Note: the PDK is modified. The flow below ran on ASAP7 with modified .lib files, in which the cells' delays, pin capacitances and power were randomly rescaled. The results are therefore not those of the original ASAP7. The other PDK files (.lef, .gds, wire RC) are unchanged.

--- config.mk ---
export PLATFORM = asap7
export DESIGN_NAME = prog_timer
export DESIGN_NICKNAME = d
export VERILOG_FILES = /design/src/rtl/prog_timer.sv
export SDC_FILE = /design/constraint.sdc
export NUM_CORES = 1
export LEC_CHECK = 0
export ABC_AREA = 1
export BUFFER_PORTS_ARGS = -buffer_cell BUFx2_ASAP7_75t_R
export CAP_MARGIN = 30
export CORE_MARGIN = 0.5
export CORE_UTILIZATION = 40
export CORNER = TC
export CTS_BUF_LIST = BUFx2_ASAP7_75t_R
export DETAILED_ROUTE_END_ITERATION = 12
export GPL_ROUTABILITY_DRIVEN = 0
export GPL_TIMING_DRIVEN = 0
export SLEW_MARGIN = 20
export SYNTH_ARGS = -nofsm -noshare
export SYNTH_HDL_FRONTEND = slang
export SYNTH_SLANG_ARGS = --single-unit
export TC_NLDM_LIB_FILES = /design/modified/asap7sc7p5t_AO_RVT_TT_nldm_211120.lib /design/modified/asap7sc7p5t_INVBUF_RVT_TT_nldm_220122.lib /design/modified/asap7sc7p5t_OA_RVT_TT_nldm_211120.lib /design/modified/asap7sc7p5t_SIMPLE_RVT_TT_nldm_211120.lib /design/modified/asap7sc7p5t_SEQ_RVT_TT_nldm_220123.lib
export TNS_END_PERCENT = 50
--- constraint.sdc ---
# times in ps, capacitances in fF
create_clock -name clk -period 600 [get_ports clk]
set_input_delay 90 -clock clk [delete_from_list [all_inputs] [get_ports clk]]
set_output_delay 90 -clock clk [all_outputs]
set_load 2 [all_outputs]
--- src/rtl/prog_timer.sv ---
// Runtime-programmable interval timer: one-shot / periodic, pause, tick pulse, saturating expiry count.
// Latency: all outputs registered; with period P the first expiry lands P+1 edges after enable rises.
// Backpressure: none; pause freezes all timing state, enable low clears it, load is always accepted.
module prog_timer #(
  parameter int WIDTH          = 24,
  parameter int DEFAULT_PERIOD = 10000,
  parameter int EXP_W          = 8
) (
  input  logic             clk,
  input  logic             reset,
  input  logic             enable,
  input  logic             pause,
  input  logic             mode,
  input  logic             load,
  input  logic [WIDTH-1:0] period_in,
  output logic [WIDTH-1:0] count,
  output logic             done,
  output logic             tick,
  output logic [EXP_W-1:0] expirations,
  output logic [WIDTH-1:0] period
);

  typedef enum logic [1:0] {
    IDLE    = 2'd0,
    RUN     = 2'd1,
    EXPIRED = 2'd2
  } state_t;

  localparam logic [WIDTH-1:0] PERIOD_RST = WIDTH'(DEFAULT_PERIOD);
  localparam logic [EXP_W-1:0] EXP_MAX    = '1;

  state_t state;

  // Period register: loads are honoured whenever reset is low, even when disabled or paused,
  // so a new period only takes part in the comparison from the following edge onwards.
  always_ff @(posedge clk) begin
    if (reset) begin
      period <= PERIOD_RST;
    end else if (load) begin
      period <= period_in;
    end
  end

  // Timer FSM with registered count, done, tick and saturating expiry counter.
  always_ff @(posedge clk) begin
    if (reset) begin
      state       <= IDLE;
      count       <= '0;
      done        <= 1'b0;
      tick        <= 1'b0;
      expirations <= '0;
    end else begin
      tick <= 1'b0;
      if (!enable) begin
        state       <= IDLE;
        count       <= '0;
        done        <= 1'b0;
        expirations <= '0;
      end else if (!pause) begin
        case (state)
          // IDLE counts on the same edge it leaves, so it shares the RUN behaviour.
          IDLE, RUN: begin
            if (count >= period) begin
              tick <= 1'b1;
              if (expirations != EXP_MAX) begin
                expirations <= expirations + 1'b1;
              end
              if (!mode) begin
                done  <= 1'b1;
                state <= EXPIRED;
              end else begin
                count <= '0;
                state <= RUN;
              end
            end else begin
              // Cannot overflow: count only advances while strictly below period.
              count <= count + 1'b1;
              state <= RUN;
            end
          end
          EXPIRED: begin
            // Switching to periodic while expired restarts the interval from zero.
            if (mode) begin
              count <= '0;
              done  <= 1'b0;
              state <= RUN;
            end
          end
          default: begin
            state <= IDLE;
          end
        endcase
      end
    end
  end

endmodule

--- asap7_excerpts/config.mk ---
# Some lines of asap7/config.mk
# A value set with ?= is a default, which the design's own settings replace.
export DONT_USE_CELLS          = *x1p*_ASAP7* *xp*_ASAP7*
export DONT_USE_CELLS          += SDF* ICG*
export IO_PLACER_H             ?= M4
export IO_PLACER_V             ?= M5
export MIN_ROUTING_LAYER       ?= M2
export MIN_CLK_ROUTING_LAYER   ?= M4
export MAX_ROUTING_LAYER       ?= M7
--- asap7_excerpts/tech.lef ---
# Some lines of asap7/lef/asap7_tech_1x_201209.lef
LAYER M2
  TYPE ROUTING ;
  DIRECTION HORIZONTAL ;
  WIDTH 0.018 ;
  PITCH 0.045 0.036 ;
END M2
LAYER M3
  TYPE ROUTING ;
  DIRECTION VERTICAL ;
  PITCH 0.036 ;
  WIDTH 0.018 ;
END M3
LAYER M4
  TYPE ROUTING ;
  DIRECTION HORIZONTAL ;
  PITCH 0.048 ;
  WIDTH 0.024 ;
END M4
LAYER M5
  TYPE ROUTING ;
  DIRECTION VERTICAL ;
  PITCH 0.048 ;
  WIDTH 0.024 ;
END M5
LAYER M6
  TYPE ROUTING ;
  DIRECTION HORIZONTAL ;
  PITCH 0.064 ;
  WIDTH 0.032 ;
END M6
LAYER M7
  TYPE ROUTING ;
  DIRECTION VERTICAL ;
  PITCH 0.064 ;
  WIDTH 0.032 ;
  TYPE ROUTING ;
  DIRECTION VERTICAL ;
END M7
# Some lines of asap7/lef/asap7sc7p5t_28_R_1x_220121a.lef
SITE asap7sc7p5t
  CLASS CORE ;
  SIZE 0.054 BY 0.270 ;
END asap7sc7p5t
--- asap7_excerpts/setRC.tcl ---
# Some lines of asap7/setRC.tcl
# kohm/um and fF/um, for estimates until the routed wires are extracted.
set_layer_rc -layer M2 -resistance 4.62311E-02 -capacitance 1.84542E-01
set_layer_rc -layer M3 -resistance 3.63251E-02 -capacitance 1.53955E-01
set_layer_rc -layer M4 -resistance 2.03083E-02 -capacitance 1.89434E-01
set_layer_rc -layer M5 -resistance 1.93005E-02 -capacitance 1.71593E-01
set_layer_rc -layer M6 -resistance 1.18619E-02 -capacitance 1.76146E-01
set_layer_rc -layer M7 -resistance 1.25311E-02 -capacitance 1.47030E-01
set_wire_rc -signal -resistance 3.23151E-02 -capacitance 1.73323E-01
set_wire_rc -clock -resistance 5.13971E-02 -capacitance 1.44549E-01
--- asap7_excerpts/modified/cells.lib ---
/* modified .lib (not the original values) */
/* An excerpt, not the whole library; the values are the modified ones that the flow read. Cells:
   for some kinds of gate, the type with the most total area after synthesis of run 1. Some cells of
   the worst setup path after layout of run 1 are included. Delay tables are given for some arcs of
   that path, cut to the rows and columns near its slews and loads. Where several tables fit an
   arc's edges, the slowest sets its delay; tables that set no delay on this path are left out. The
   other tables are samples, cut to their first index points. All files have the units and
   conditions of the first. Everything else is left out. */
/* /design/modified/asap7sc7p5t_AO_RVT_TT_nldm_211120.lib (modified) */
library (asap7sc7p5t_AO_RVT_TT_nldm_211120) {
  delay_model : table_lookup;
  capacitive_load_unit (1,ff);
  leakage_power_unit : "1pW";
  time_unit : "1ps";
  voltage_unit : "1V";
  nom_voltage : 0.7;
  lu_table_template (delay_template_7x7_x1) {
    variable_1 : input_net_transition;
    variable_2 : total_output_net_capacitance;
  }
  cell (AO21x1_ASAP7_75t_R) {
    area : 0.08748;
    leakage_power () {
      value : 64.3065;
    }
    pin (Y) {
      direction : output;
      function : "(A1 * A2) + (B)";
      timing () {
        related_pin : "A1";
        timing_sense : positive_unate;
        timing_type : combinational;
        cell_rise (delay_template_7x7_x1) {
          index_1 ("5, 10, 20");
          index_2 ("0.72, 1.44");
          values ( \
            "31.1327, 37.2433", \
            "33.2014, 39.309", \
            "37.0013, 43.1154" \
          );
        }
      }
    }
    pin (A1) {
      direction : input;
      capacitance : 0.633868;
      rise_capacitance : 0.633868;
      fall_capacitance : 0.624126;
    }
    pin (A2) {
      direction : input;
      capacitance : 0.649823;
      rise_capacitance : 0.649823;
      fall_capacitance : 0.649355;
    }
    pin (B) {
      direction : input;
      capacitance : 0.65064;
      rise_capacitance : 0.643541;
      fall_capacitance : 0.65064;
    }
  }
}
/* /design/modified/asap7sc7p5t_INVBUF_RVT_TT_nldm_220122.lib (modified) */
library (asap7sc7p5t_INVBUF_RVT_TT_nldm_211120) {
  lu_table_template (delay_template_7x7_x1) {
    variable_1 : input_net_transition;
    variable_2 : total_output_net_capacitance;
  }
  cell (BUFx12f_ASAP7_75t_R) {
    area : 0.26244;
    pin (Y) {
      direction : output;
      function : "A";
      timing () {
        related_pin : "A";
        timing_sense : positive_unate;
        timing_type : combinational;
        cell_fall (delay_template_7x7_x1) {
          index_1 ("40, 80, 160");
          index_2 ("5.76, 11.52, 23.04");
          values ( \
            "50.4875, 54.9456, 62.3355", \
            "65.4373, 70.2594, 77.9816", \
            "85.8565, 91.1721, 99.6177" \
          );
        }
      }
    }
    pin (A) {
      direction : input;
      capacitance : 2.31945;
      rise_capacitance : 2.31945;
      fall_capacitance : 2.318;
    }
  }
  cell (BUFx2_ASAP7_75t_R) {
    area : 0.0729;
    leakage_power () {
      value : 81.8556;
    }
    pin (Y) {
      direction : output;
      function : "A";
    }
    pin (A) {
      direction : input;
      capacitance : 0.528936;
      rise_capacitance : 0.528936;
      fall_capacitance : 0.528888;
    }
  }
  cell (INVx1_ASAP7_75t_R) {
    area : 0.04374;
    leakage_power () {
      value : 28.1373;
    }
    pin (Y) {
      direction : output;
      function : "!A";
      timing () {
        related_pin : "A";
        timing_sense : negative_unate;
        timing_type : combinational;
        cell_fall (delay_template_7x7_x1) {
          index_1 ("20, 40, 80");
          index_2 ("0.72, 1.44");
          values ( \
            "12.3294, 16.3166", \
            "16.1882, 21.7436", \
            "21.1762, 28.9358" \
          );
        }
      }
    }
    pin (A) {
      direction : input;
      capacitance : 0.681921;
      rise_capacitance : 0.681921;
      fall_capacitance : 0.681612;
    }
  }
}
/* /design/modified/asap7sc7p5t_OA_RVT_TT_nldm_211120.lib (modified) */
library (asap7sc7p5t_OA_RVT_TT_nldm_211120) {
  lu_table_template (delay_template_7x7_x1) {
    variable_1 : input_net_transition;
    variable_2 : total_output_net_capacitance;
  }
  power_lut_template (power_template_7x7_x1) {
    variable_1 : input_transition_time;
    variable_2 : total_output_net_capacitance;
  }
  cell (OAI21x1_ASAP7_75t_R) {
    area : 0.11664;
    leakage_power () {
      value : 110.667;
    }
    pin (Y) {
      direction : output;
      function : "(!A1 * !A2) + (!B)";
      timing () {
        related_pin : "A1";
        timing_sense : negative_unate;
        timing_type : combinational;
        cell_rise (delay_template_7x7_x1) {
          index_1 ("5, 10, 20");
          index_2 ("0.72, 1.44");
          values ( \
            "13.6377, 17.3994", \
            "15.6402, 19.4396", \
            "19.7937, 23.7904" \
          );
        }
      }
      internal_power () {
        related_pin : "B";
        when : "(!A1 * A2)";
        rise_power (power_template_7x7_x1) {
          index_1 ("5, 10");
          index_2 ("0.72, 1.44");
          values ( \
            "0.200609, 0.202764", \
            "0.194766, 0.198668" \
          );
        }
      }
    }
    pin (A1) {
      direction : input;
      capacitance : 0.901044;
      rise_capacitance : 0.901044;
      fall_capacitance : 0.888611;
    }
    pin (A2) {
      direction : input;
      capacitance : 0.771523;
      rise_capacitance : 0.771523;
      fall_capacitance : 0.771462;
    }
    pin (B) {
      direction : input;
      capacitance : 1.01306;
      rise_capacitance : 1.01133;
      fall_capacitance : 1.01306;
    }
  }
}
/* /design/modified/asap7sc7p5t_SIMPLE_RVT_TT_nldm_211120.lib (modified) */
library (asap7sc7p5t_SIMPLE_RVT_TT_nldm_211120) {
  lu_table_template (delay_template_7x7_x1) {
    variable_1 : input_net_transition;
    variable_2 : total_output_net_capacitance;
  }
  power_lut_template (power_template_7x7_x1) {
    variable_1 : input_transition_time;
    variable_2 : total_output_net_capacitance;
  }
  cell (AND2x2_ASAP7_75t_R) {
    area : 0.08748;
    leakage_power () {
      value : 59.9144;
    }
    pin (Y) {
      direction : output;
      function : "(A * B)";
    }
    pin (A) {
      direction : input;
      capacitance : 0.391494;
      rise_capacitance : 0.391494;
      fall_capacitance : 0.380783;
    }
    pin (B) {
      direction : input;
      capacitance : 0.426321;
      rise_capacitance : 0.42608;
      fall_capacitance : 0.426321;
    }
  }
  cell (AND2x4_ASAP7_75t_R) {
    area : 0.1458;
    pin (Y) {
      direction : output;
      function : "(A * B)";
      timing () {
        related_pin : "B";
        timing_sense : positive_unate;
        timing_type : combinational;
        cell_rise (delay_template_7x7_x1) {
          index_1 ("20, 40, 80");
          index_2 ("2.88, 5.76");
          values ( \
            "24.546, 28.2956", \
            "29.6862, 33.5298", \
            "36.5138, 40.3953" \
          );
        }
      }
    }
    pin (A) {
      direction : input;
      capacitance : 0.828484;
      rise_capacitance : 0.828484;
      fall_capacitance : 0.810113;
    }
    pin (B) {
      direction : input;
      capacitance : 0.798998;
      rise_capacitance : 0.798215;
      fall_capacitance : 0.798998;
    }
  }
  cell (NAND2x1_ASAP7_75t_R) {
    area : 0.08748;
    leakage_power () {
      value : 65.6896;
    }
    pin (Y) {
      direction : output;
      function : "(!A) + (!B)";
      timing () {
        related_pin : "B";
        timing_sense : negative_unate;
        timing_type : combinational;
        cell_rise (delay_template_7x7_x1) {
          index_1 ("10, 20, 40");
          index_2 ("0.72, 1.44, 2.88");
          values ( \
            "11.1782, 14.4855, 20.9465", \
            "14.6392, 18.4579, 24.9167", \
            "19.5535, 24.7635, 32.8748" \
          );
        }
      }
      internal_power () {
        related_pin : "B";
        rise_power (power_template_7x7_x1) {
          index_1 ("5, 10");
          index_2 ("0.72, 1.44, 2.88");
          values ( \
            "0.12991, 0.135077, 0.139263", \
            "0.124799, 0.128848, 0.133531" \
          );
        }
      }
    }
    pin (A) {
      direction : input;
      capacitance : 0.960478;
      rise_capacitance : 0.960478;
      fall_capacitance : 0.925352;
    }
    pin (B) {
      direction : input;
      capacitance : 0.960621;
      rise_capacitance : 0.959178;
      fall_capacitance : 0.960621;
    }
  }
  cell (NOR2x1_ASAP7_75t_R) {
    area : 0.08748;
    leakage_power () {
      value : 62.3677;
    }
    pin (Y) {
      direction : output;
      function : "(!A * !B)";
      timing () {
        related_pin : "A";
        timing_sense : negative_unate;
        timing_type : combinational;
        cell_fall (delay_template_7x7_x1) {
          index_1 ("20, 40, 80");
          index_2 ("2.88, 5.76");
          values ( \
            "31.3069, 45.0755", \
            "41.2555, 55.5434", \
            "55.5636, 74.7245" \
          );
        }
      }
    }
    pin (A) {
      direction : input;
      capacitance : 0.991346;
      rise_capacitance : 0.954106;
      fall_capacitance : 0.991346;
    }
    pin (B) {
      direction : input;
      capacitance : 1.00701;
      rise_capacitance : 1.00701;
      fall_capacitance : 1.00456;
    }
  }
  cell (OR3x1_ASAP7_75t_R) {
    area : 0.08748;
    leakage_power () {
      value : 47.4175;
    }
    pin (Y) {
      direction : output;
      function : "(A) + (B) + (C)";
      timing () {
        related_pin : "A";
        timing_sense : positive_unate;
        timing_type : combinational;
        cell_rise (delay_template_7x7_x1) {
          index_1 ("5, 10");
          index_2 ("0.72, 1.44, 2.88");
          values ( \
            "16.897, 20.7835, 28.1695", \
            "19.0251, 22.9043, 30.3019" \
          );
        }
      }
    }
    pin (A) {
      direction : input;
      capacitance : 0.561934;
      rise_capacitance : 0.561934;
      fall_capacitance : 0.559941;
    }
    pin (B) {
      direction : input;
      capacitance : 0.525409;
      rise_capacitance : 0.514656;
      fall_capacitance : 0.525409;
    }
    pin (C) {
      direction : input;
      capacitance : 0.525681;
      rise_capacitance : 0.513924;
      fall_capacitance : 0.525681;
    }
  }
  cell (XNOR2x2_ASAP7_75t_R) {
    area : 0.16038;
    pin (Y) {
      direction : output;
      function : "(A * B) + (!A * !B)";
      timing () {
        related_pin : "B";
        timing_sense : negative_unate;
        timing_type : combinational;
        when : "!A";
        cell_fall (delay_template_7x7_x1) {
          index_1 ("40, 80, 160");
          index_2 ("1.44, 2.88, 5.76");
          values ( \
            "64.5076, 70.0768, 79.1556", \
            "73.1204, 78.6493, 87.7004", \
            "85.2227, 90.7723, 99.8542" \
          );
        }
      }
    }
    pin (A) {
      direction : input;
      capacitance : 0.81703;
      rise_capacitance : 0.81345;
      fall_capacitance : 0.81703;
    }
    pin (B) {
      direction : input;
      capacitance : 0.789892;
      rise_capacitance : 0.789892;
      fall_capacitance : 0.702047;
    }
  }
  cell (XOR2x2_ASAP7_75t_R) {
    area : 0.16038;
    leakage_power () {
      value : 119.647;
    }
    pin (Y) {
      direction : output;
      function : "(A * !B) + (!A * B)";
    }
    pin (A) {
      direction : input;
      capacitance : 0.773503;
      rise_capacitance : 0.704883;
      fall_capacitance : 0.773503;
    }
    pin (B) {
      direction : input;
      capacitance : 0.816506;
      rise_capacitance : 0.816506;
      fall_capacitance : 0.810043;
    }
  }
}
/* /design/modified/asap7sc7p5t_SEQ_RVT_TT_nldm_220123.lib (modified) */
library (asap7sc7p5t_SEQ_RVT_TT_nldm_220123) {
  lu_table_template (delay_template_7x7) {
    variable_1 : input_net_transition;
    variable_2 : total_output_net_capacitance;
  }
  power_lut_template (passive_power_template_7x1) {
    variable_1 : input_transition_time;
  }
  cell (DFFHQNx1_ASAP7_75t_R) {
    area : 0.2916;
    leakage_power () {
      value : 126.355;
    }
    pin (QN) {
      direction : output;
      function : "IQN";
      timing () {
        related_pin : "CLK";
        timing_sense : non_unate;
        timing_type : rising_edge;
        cell_rise (delay_template_7x7) {
          index_1 ("40, 80");
          index_2 ("2.88, 5.76");
          values ( \
            "89.021, 105.915", \
            "98.4608, 115.361" \
          );
        }
      }
    }
    pin (CLK) {
      direction : input;
      capacitance : 0.541199;
      rise_capacitance : 0.540892;
      fall_capacitance : 0.541199;
      internal_power () {
        when : "(!D * !QN)";
        fall_power (passive_power_template_7x1) {
          index_1 ("5, 10, 20");
          values ( \
            "0.602529, 0.598925, 0.592731" \
          );
        }
      }
    }
    pin (D) {
      direction : input;
      capacitance : 0.637057;
      rise_capacitance : 0.637057;
      fall_capacitance : 0.633505;
    }
    ff (IQN,IQNN) {
      clocked_on : "CLK";
      next_state : "!D";
    }
  }
}
# results with the modified .lib
# == The excerpt's cells in the synthesized netlist of run 1 ==
# synth_cells_by_type
cell,n,area_um2
DFFHQNx1,60,17.496
NAND2x1,134,11.722
OAI21x1,77,8.981
INVx1,89,3.893
AND2x2,38,3.324
XOR2x2,20,3.208
BUFx2,39,2.843
AND2x4,17,2.479
XNOR2x2,13,2.085
NOR2x1,17,1.487
AO21x1,15,1.312
BUFx12f,3,0.787
OR3x1,4,0.350
types not in the excerpt (17),137,15.251
total,663,75.218

# == Cell delays on the worst setup path of the routed design of run 1 ==
# With extracted wires. A load is pins plus wire; the timer also models wire resistance, so a delay can differ from the table's value at that load.
# layout_path_start
path_type,register to register
launch_clk_at_ps,134.8
# layout_arcs
cell,pins,edges,input_wire_delay_ps,input_slew_ps,output_load_fF,cell_delay_ps,t_out_ps
DFFHQNx1,CLK->QN,rise->rise,0.0,75.5,3.97,103.7,238.5
XNOR2x2,B->Y,rise->fall,0.4,60.3,1.01,67.2,306.1
NAND2x1,A->Y,fall->rise,0.1,16.8,2.02,21.9,328.1
NOR2x1,A->Y,rise->fall,0.2,27.9,3.51,38.0,366.3
NAND2x2,A->Y,fall->rise,0.7,47.6,2.12,27.2,394.2
NOR2x2,B->Y,rise->fall,0.2,27.2,2.02,21.3,415.7
NAND2x2,B->Y,fall->rise,0.1,22.1,8.65,31.9,447.7
NAND3x2,A->Y,rise->fall,0.5,51.8,17.02,46.3,494.4
BUFx12f,A->Y,fall->fall,3.1,75.3,11.86,67.5,565.1
NAND2x1,B->Y,fall->rise,4.0,30.5,0.97,18.8,587.9
INVx1,A->Y,rise->fall,0.1,23.2,1.14,15.4,603.3
OAI21x1,A1->Y,fall->rise,0.1,16.5,1.15,20.6,624.1
AND2x4,B->Y,rise->rise,0.2,28.8,0.84,24.1,648.3
# layout_path_end
arrival_ps,648.4
required_ps,720.7
slack_ps,72.3

# results with the modified .lib
==> out/results.txt, run 1 <==
DIE AREA: 216 um^2
First-pass GRT wire length: 2580 um
Cell chain of the critical path: XNOR2x2 > NAND2x1 > NOR2x1 > NAND2x2 > NOR2x2 > NAND2x2 > NAND3x2 > BUFx12f > NAND2x1 > INVx1 > OAI21x1 > AND2x4
P_int: 189 uW
Synth top cells by count: NAND2x1, INVx1, OAI21x1
Setup ws final: 72.3 ps
Seq/Total Area, Yosys: 23.3%
Layout Utilization: 46.5%
Mean Syn Cell Area: 0.113 um^2
Leakage: 0.0490 uW
Grt ovf: 0
Reg2reg end: count[3]
Share of the synthesized area in the top cell type: 23.3%
M2 Resource Use GR: 22.0%
Cell row count: 50
I/O Buffers: 87
Initial DRC count: 65
Most Crowded Layer GR: M2
M3 wire len: 808 um
Placed insts: 850
Die X-Extent: 14.7 um
M4 Usage GRT: 1.86%
CP max FO: 10
Routed Antenna Nets: 0
Routed WL per cell: 1.87 um
RSZ-0062 raised after global routing: false
# diodes: 0
Worst Setup SP: period[22]
Finished Layout Cells: 868
FILL cells: 976
Final hold slack: 25.9 ps
Initial Utilization: 40.8%
Worst vdd ir: 1.07 mV
Pins Over Slew Limit: 0
Final wirelength: 1620 um
Setup crit end: count[3]
Switching share of power: 39.6%
Post-Synthesis Cells: 663
Htree depth: 3
GR Util M3: 19.5%
Slowest CP cell: DFFHQNx1
Area Growth Syn to Fin: 14.1%
Outcome: completed
Min-delay worst type: primary input to flip-flop
Max Fclk: 1900 MHz
Area occupied by multi-input gates: 48.3 um^2
DP HPWL: 1300 um
Number of global-route vias before repair: 5426
CP Data Arrival Time: 648 ps
CP Capture Type: flip-flop
NumNets Final: 793
Reg2Reg Depth: 12
Detailed-route via count: 5521
Async S/R FF share, synth: 0%
Predominant post-synthesis flop cell: DFFHQNx1
PwrDens: 3650 nW/um^2
Critical path required time: 721 ps
Clk pwr share: 22.5%
WL M2: 680 um
Via/cell ratio: 6.36
Period utilisation layout: 87.9%
Post-synthesis cell area: 75.2 um^2
Top-count cell post-synth: NAND2x1
Reg2Reg Setup Slack: 72 ps
Total GRT Usage: 9.52%
Worst-margin pin slew: 115 ps
RR Startpoint: period[22]
Sink Count: 60
Setup TNS: 0 ps
Switching pwr: 124 uW
Ys Warns: 1
DRC: 0
Yosys reg bits: 60
PostCTS Resize Cnt: 0
Clock Root Buffer: BUFx2
Clk Latency, worst-skew pair: 135 ps
IO Count: 88
Worst-path clk slew: 76 ps
Clock Tree Buf Depth: 2
Largest net degree at the start of global routing: 12
Layout Skew: 13.7 ps
Synth top area cells: DFFHQNx1, NAND2x1, OAI21x1
Final Setup Violations: 0
Sequential power share: 44.2%
Final hold violation count: 0
Worst Path Class, Setup: flip-flop to flip-flop
M4 WL post-DR: 89 um
CP max stage delay: 104 ps
FF/Latch Area: 17.5 um^2
Proportion of layout cells with a drive suffix above 1: 43.9%
Cts bufs inserted: 9
Part of the power in combinational logic: 33.4%
TritonCTS clock tree: done
Die Y: 14.7 um
Crit start category: flip-flop
Fin crit period: 528 ps
Core footprint: 184 um^2
Setup WS pre-CTS: 93.9 ps
Yosys cell types: 30
Max-Cap Viols: 0
Worst rel slew slack: 64.2%
Post-synthesis net count: 693
Synth area leader: DFFHQNx1
Total iterations of the first detailed-routing run: 3
## worst max-delay path, delay by kind of cell (launching register included)
family,cells,cell delay (ps)
AO/OA/AOI/OAI,1,21
XOR/XNOR,1,67
buffers and inverters,2,83
flip-flops,1,104
AND/OR/NAND/NOR,8,229
## kinds of logic (layout without fill, tap and decap cells)
logic type / count (synthesis) / after routing / synth area share [%]
AO/OA/AOI/OAI: 163 / 163 / 23.8
XOR/XNOR: 38 / 38 / 8.20
buffers and inverters: 152 / 257 / 12.5
flip-flops: 60 / 60 / 23.3
AND/OR/NAND/NOR: 250 / 250 / 32.2
## registers in the layout (all words and copies together), names as in the netlist
| register | cells |
|---|---|
| count | 24 |
| period | 24 |
| state | 2 |
| expirations | 8 |
| tick | 1 |
| done | 1 |
## routing by layer
metal | vias to the layer above | share of wire, %
M7 | - | 0
M6 | 0 | 0
M5 | 0 | 2.8
M4 | 59 | 5.5
M3 | 231 | 50
M2 | 2981 | 42
M1 | 2250 | -
## power by group through the flow
stage	clock network, uW	logic (uW)	registers [uW]
4_1_cts	71.7	105	138
3_5_place_dp	0	104	144
3_3_place_gp	0	103	143
2_1_floorplan	0	86.4	142
5_1_grt	75.8	110	139
6_report	70.3	104	138
## repair_timing
| item | CTS | global route |
|---|---|---|
| hold buffers | 2 | 0 |
| hold endpoints to repair | 1 | 0 |
| setup buffers | 0 | 0 |
## cell type report
type | count | area share, %
Clock inverter | 7 | 0.612
Inverter | 102 | 5.54
Buffer | 50 | 5.45
Clock buffer | 9 | 0.765
Tap cell | 100 | 3.40
Timing Repair Buffer | 89 | 7.56
Multi-Input combinational cell | 451 | 56.3
Sequential cell | 60 | 20.4
## worst min-delay path by stage
stage                  start          to  slack [ps]  cells past startpoint
3_3_place_gp            done        done          84                      2
4_1_cts         period_in[5]   period[5]          17                      3
5_1_grt        period_in[20]  period[20]           8                      3
6_report       period_in[19]  period[19]          26                      3
2_1_floorplan           done        done          81                      2
3_5_place_dp            done        done          85                      2
## cells in the final DEF (no fill, tap or decap), drive strengths merged
cell	n
NAND3	6
OR3	4
NOR2	20
OAI21	77
DFFHQN	60
AOI21	1
AND2	55
AND3	17
AND4	5
XOR2	20
OA21	49
INV	109
OAI22	2
BUF	148
XNOR2	18
AO21	15
OA211	19
NAND2	143
## through the flow
step	total power, uW	cell area, um^2
floorplan	229	75.2
global placement	246	84.5
detailed placement	248	84.5
CTS	315	85.8
global route	325	85.8
finish	313	85.8
(Power assumes the default switching activity.)
==> run 2: changes to the inputs <==
--- a/config.mk
+++ b/config.mk
@@ -5,7 +5,6 @@
 export SDC_FILE = /design/constraint.sdc
 export NUM_CORES = 1
 export LEC_CHECK = 0
-export ABC_AREA = 1
 export BUFFER_PORTS_ARGS = -buffer_cell BUFx2_ASAP7_75t_R
 export CAP_MARGIN = 30
 export CORE_MARGIN = 0.5
# results with the modified .lib
==> run 2 against run 1 <==
  * Sequential power shrank 5%
  * Maximum frequency decreased by 13%
  * Clock-buffer cell count is 1 higher
  * Highest routed layer unchanged
  * Via count is 12% lower
  * Largest power group unchanged
  * The run now ends with negative setup slack unresolved
  * Largest cell class unchanged
  * Critical endpoint is now count[17]
  * Sequential share of layout area rose by 4.1 points
  * Worst hold slack worse by 13 ps
  * Cell count fell by 19%
==> out/results.txt, run 2 <==
Worst vdd ir: 0.861 mV
Crit start category: flip-flop
Final Setup Violations: 1
Worst Setup SP: count[22]
Final wirelength: 1410 um
Biggest regs: count (24), period (24), expirations (8)
Setup WS pre-CTS: -12.6 ps
Share of the synthesized area in the top cell type: 29.5%
Layout Utilization: 49.7%
Clock Tree Buf Depth: 2
Critical path required time: 704 ps
Adder-cell share of the synthesized area: 0.442%
Post-synthesis xor/xnor area fraction: 3.85%
Most frequent cells in the layout: BUFx2, DFFHQNx1, INVx1
Largest family of logic cells by synthesized area: compound AO/OA/AOI/OAI gates
Initial DRC count: 76
TritonCTS clock tree: done
Synth area leader: DFFHQNx1
Total iterations of the first detailed-routing run: 4
Pins Over Slew Limit: 0
Via/cell ratio: 6.94
Proportion of layout cells with a drive suffix above 1: 47.2%
Clock Root Buffer: BUFx2
CP Data Arrival Time: 708 ps
First-pass GRT wire length: 2180 um
Outcome: finished, violations left
Worst-path clk slew: 66 ps
Failing checks: negative setup slack
CP max FO: 6
# diodes: 0
Yosys cell types: 45
Setup ws final: -3.58 ps
Largest net degree at the start of global routing: 19
Cell row count: 44
Die Y: 13.2 um
Post-Synthesis Cells: 490
Worst-margin pin slew: 152 ps
Async S/R FF share, synth: 0%
Grt ovf: 0
Detailed-route via count: 4884
Htree depth: 3
Cts bufs inserted: 9
Synth top area cells: DFFHQNx1, OA211x2, NAND2x1
Predominant post-synthesis flop cell: DFFHQNx1
Period utilisation layout: 101%
Sink Count: 60
CP Capture Type: flip-flop
Routed Antenna Nets: 0
Final hold violation count: 0
Die X-Extent: 13.2 um
Routed WL per cell: 2.01 um
DRC: 0
IO Count: 88
Top-count cell post-synth: DFFHQNx1
DIE AREA: 174 um^2
Worst Path Class, Setup: flip-flop to flip-flop
Seq/Total Area, Yosys: 29.5%
Simple-gate share of the synthesized area: 21.5%
Leakage: 0.0425 uW
Min-delay src: reset
Ys Warns: 1
Layout Skew: 14.8 ps
DP HPWL: 1030 um
Initial Utilization: 41.3%
Max-Cap Viols: 0
Number of global-route vias before repair: 4431
Commonest non-fill, non-tap cell in the layout: BUFx2
Worst rel slew slack: 52.6%
Area Growth Syn to Fin: 20.3%
Min-delay worst type: primary input to flip-flop
PwrDens: 3200 nW/um^2
Post-synthesis net count: 520
Yosys reg bits: 60
Post-synthesis cell area: 59.4 um^2
I/O Buffers: 87
Mean Syn Cell Area: 0.121 um^2
Fin crit period: 604 ps
Synth top cells by count: DFFHQNx1, INVx1, BUFx2
RR Startpoint: count[22]
Core footprint: 144 um^2
NumNets Final: 641
RSZ-0062 raised after global routing: true
Compound-Gate Fraction of Synth Area: 31.2%
Max Fclk: 1660 MHz
Clk Latency, worst-skew pair: 133 ps
Total GRT Usage: 9.92%
==> run 2: cell count changes after synthesis, moves of 17 or more <==
cell	previous run	this run
AO21x1	15	32
OR3x1	4	33
AND2x2	38	13
INVx1	89	59
OA21x2	49	13
NAND2x1	134	38
AND2x4	17	0
OAI21x1	77	12
==> run 2: worst paths after layout <==
| check | slack (ps) | to | cells past startpoint |
|---|---|---|---|
| setup / recovery | -4 | count[17] | 9 |
| hold reg to reg | 88 | expirations[7] | 1 |
| setup reg to reg | -4 | count[17] | 9 |
| hold / removal | 13 | period[13] | 2 |
==> run 2: where the power goes <==
part           internal [uW]  switching [uW]
Combinational           13.6            18.4
Sequential               127            4.47
Clock                   15.1            50.1
Total                    155            73.0
==> run 2: per-stage QoR <==
step | cells | total power (uW) | instance area, um^2 | setup TNS, ps | hold slack [ps]
detailed placement | 665 | 168 | 68.3 | -64.9 | 90.6
finish | 704 | 228 | 71.4 | -3.58 | 12.7
global placement | 665 | 168 | 68.3 | -50.2 | 89.9
floorplan | 490 | 159 | 59.4 | 0 | 86.7
global route | 704 | 235 | 71.4 | -28.2 | 0.679
CTS | 692 | 230 | 70.4 | -4.13 | 7.58
==> run 2: cell families after synthesis <==
group           Yosys count
flops                    60
compound gates          150
fa+ha+maj                 2
simple gates            139
xor+xnor                 14
buf+inv                 125
==> run 2: worst max-delay path, stage by stage, from the launching register on <==
cell and delay [ps]:
DFFHQNx1 97, XNOR2x1 45, OA211x2 56, OA211x2 61
AO221x2 90, OR4x1 64, BUFx6f 49, BUFx6f 39
AO21x1 46, AOI21x1 29
==> run 2: per-layer routing <==
metal	routed length, um	GRT usage, %
M2	600	23.5
M3	665	19.0
M4	104	2.45
M5	41	3.33
M6	0	0
M7	0	0
==> run 2: final cells by class <==
type / count / area (um^2)
fill: 822 / 72.3
multi-input combinational: 305 / 33.8
clock inverter: 6 / 0.394
timing repair buffer: 114 / 8.75
tap: 88 / 2.57
clock buffer: 10 / 0.729
sequential: 60 / 17.5
inverter: 67 / 3.21
buffer: 54 / 4.48
==> run 2: what timing repair did <==
action | 4_1_cts | 5_1_grt
gates cloned | 0 | 1
setup buffers | 12 | 14
resized for setup | 1 | 4
hold buffers | 0 | 0
setup endpoints to repair | 12 | 15
pin swaps | 2 | 8
==> run 3: changes to the inputs <==
--- a/config.mk
+++ b/config.mk
@@ -8,12 +8,13 @@
 export BUFFER_PORTS_ARGS = -buffer_cell BUFx2_ASAP7_75t_R
 export CAP_MARGIN = 30
 export CORE_MARGIN = 0.5
-export CORE_UTILIZATION = 40
+export CORE_UTILIZATION = 50
 export CORNER = TC
 export CTS_BUF_LIST = BUFx2_ASAP7_75t_R
 export DETAILED_ROUTE_END_ITERATION = 12
 export GPL_ROUTABILITY_DRIVEN = 0
 export GPL_TIMING_DRIVEN = 0
+export PLACE_DENSITY = 0.74
 export SLEW_MARGIN = 20
 export SYNTH_ARGS = -nofsm -noshare
 export SYNTH_HDL_FRONTEND = slang
==> constraint.sdc (replaced) <==
# times in ps, capacitances in fF
create_clock -name clk -period 600 [get_ports clk]
set_input_delay 90 -clock clk [delete_from_list [all_inputs] [get_ports clk]]
set_output_delay 90 -clock clk [all_outputs]
set_load 10 [all_outputs]
# results with the modified .lib
==> run 3 against run 2 <==
  * The flow still finishes with violations (negative setup slack)
  * Critical path depth did not move
  * Sequential power is essentially flat
  * Sequential cell count is the same
  * Maximum frequency is 0.17% higher
  * Power is 4.0% higher
  * Routed wire length is 5.6% lower
  * Worst hold slack improved by 3.2 ps
  * Combinational power grew 32%
  * Global-route usage rose by 1.9 points
  * Critical endpoint is now count[8]
==> out/results.txt, run 3 (same netlist as run 2, synthesis figures left out) <==
Outcome: finished, violations left
Failing checks: negative setup slack
Final Setup Violations: 1
DRC: 0
Initial Utilization: 50.7%
Worst Path Class, Setup: flip-flop to flip-flop
Largest net degree at the start of global routing: 19
RSZ-0062 raised after global routing: true
Detailed-route via count: 4857
P_int: 155 uW
Most frequent cells in the layout: BUFx2, DFFHQNx1, INVx1
Switching share of power: 34.9%
Die Y: 11.9 um
Setup crit end: count[8]
Worst-path clk slew: 69 ps
Sequential power share: 55.2%
Core footprint: 117 um^2
Number of global-route vias before repair: 4531
DP HPWL: 985 um
Grt ovf: 0
Final hold violation count: 0
Sink Count: 60
DIE AREA: 142 um^2
Biggest regs: count (24), period (24), expirations (8)
Worst vdd ir: 1.73 mV
Min-delay src: reset
Min-delay worst type: primary input to flip-flop
Cts bufs inserted: 9
Worst Setup SP: count[22]
Reg2Reg Setup Slack: -3 ps
# diodes: 0
Cell row count: 40
Max Fclk: 1660 MHz
RR Startpoint: count[22]
Leakage: 0.0413 uW
Final hold slack: 15.9 ps
FILL cells: 659
Worst path most repeated cell: OA211x2
Clock Tree Buf Depth: 2
Slowest CP cell: DFFHQNx1
Setup WS pre-CTS: -10.7 ps
IO Count: 88
Overall power: 238 uW
Max-Cap Viols: 0
Die X-Extent: 11.9 um
Reg2Reg Depth: 9
CP max stage delay: 98 ps
CP Capture Type: flip-flop
Total GRT Usage: 11.8%
Period utilisation layout: 100%
TritonCTS clock tree: done
Routed WL per cell: 1.95 um
Proportion of layout cells with a drive suffix above 1: 47.1%
Clk pwr share: 27.0%
Clock Root Buffer: BUFx2
Reg2reg end: count[8]
Via/cell ratio: 7.09
Layout Skew: 12.2 ps
PwrDens: 3380 nW/um^2
Critical path required time: 734 ps
Commonest non-fill, non-tap cell in the layout: BUFx2
Area Growth Syn to Fin: 18.4%
Initial DRC count: 97
Clk Latency, worst-skew pair: 129 ps
Cell chain of the critical path: XNOR2x1 > OA211x2 > OA211x2 > AO221x2 > OR4x1 > BUFx6f > AO221x1 > OA211x2 > BUFx6f
First-pass GRT wire length: 2100 um
Worst-margin pin slew: 154 ps
Crit start category: flip-flop
Total iterations of the first detailed-routing run: 4
Pins Over Slew Limit: 0
Fin crit period: 603 ps
Routed Antenna Nets: 0
Htree depth: 3
Final wirelength: 1330 um
CP Data Arrival Time: 737 ps
Setup ws final: -2.58 ps
Worst rel slew slack: 51.8%
I/O Buffers: 87
Part of the power in combinational logic: 17.8%
CP max FO: 6
Switching pwr: 83.0 uW
NumNets Final: 630
## run 3: changes by cell type in the layout (fill, tap and decap cells not counted), sizes merged
| cell | delta |
|---|---|
| BUF | -12 |
| INV | +1 |
## run 3: layout make-up
| class | instances | area, um^2 | share of cell area, % |
|---|---|---|---|
| Multi-Input combinational cell | 305 | 33.8 | 48.1 |
| Inverter | 67 | 3.28 | 4.67 |
| Tap cell | 80 | 2.33 | 3.32 |
| Clock buffer | 9 | 0.656 | 0.933 |
| Clock inverter | 7 | 0.437 | 0.622 |
| Timing Repair Buffer | 101 | 7.55 | 10.7 |
| Buffer | 56 | 4.74 | 6.74 |
| Sequential cell | 60 | 17.5 | 24.9 |
## run 3: worst min-delay path by stage
stage	to	slack, ps	cells after the start
2_1_floorplan	expirations[4]	87	2
3_3_place_gp	expirations[2]	90	2
3_5_place_dp	expirations[2]	91	2
4_1_cts	period[4]	11	2
5_1_grt	period[13]	4	2
6_report	period[13]	16	2
## run 3: metal layers
metal,global-route usage [%],share of wire (%),wire length [um],vias to the layer above
M7,0,0,0,-
M6,0,0,0,0
M5,3.56,3.0,40,0
M4,2.67,8.2,109,58
M3,24.4,50,667,295
M2,26.8,39,516,2591
M1,-,-,-,1913
## run 3: power by group through the flow
stage / sequential [uW] / clock, uW / combinational, uW
CTS: 131 / 64.5 / 42.1
floorplan: 136 / 0 / 32.7
global route: 132 / 68.6 / 44.1
global placement: 137 / 0 / 40.9
finish: 131 / 64.2 / 42.4
detailed placement: 137 / 0 / 41.2
## run 3: worst max-delay path, delay by kind of cell (launching register included)
kind	cells	cell delay (ps)
compound gates	5	315
xor+xnor	1	45
buf+inv	2	84
flops	1	98
simple gates	1	64
## run 3: timing repair
| item | CTS | global route |
|---|---|---|
| pin swaps | 0 | 8 |
| resized for setup | 1 | 5 |
| gates cloned | 0 | 1 |
| setup endpoints to repair | 9 | 21 |
| hold endpoints to repair | 0 | 0 |
| setup buffers | 8 | 5 |
| hold buffers | 0 | 0 |
## run 3: stage by stage
stage | util (%) | cells | area, um^2 | TNS [ps]
after floorplan | - | 490 | 59.5 | 0
after detailed placement | 58.1 | 657 | 68.1 | -53.1
after global placement | 58.1 | 657 | 68.1 | -33.1
final | 60.0 | 685 | 70.3 | -2.58
after CTS | 59.6 | 680 | 69.8 | 0
after global routing | 60.0 | 685 | 70.3 | -32.0
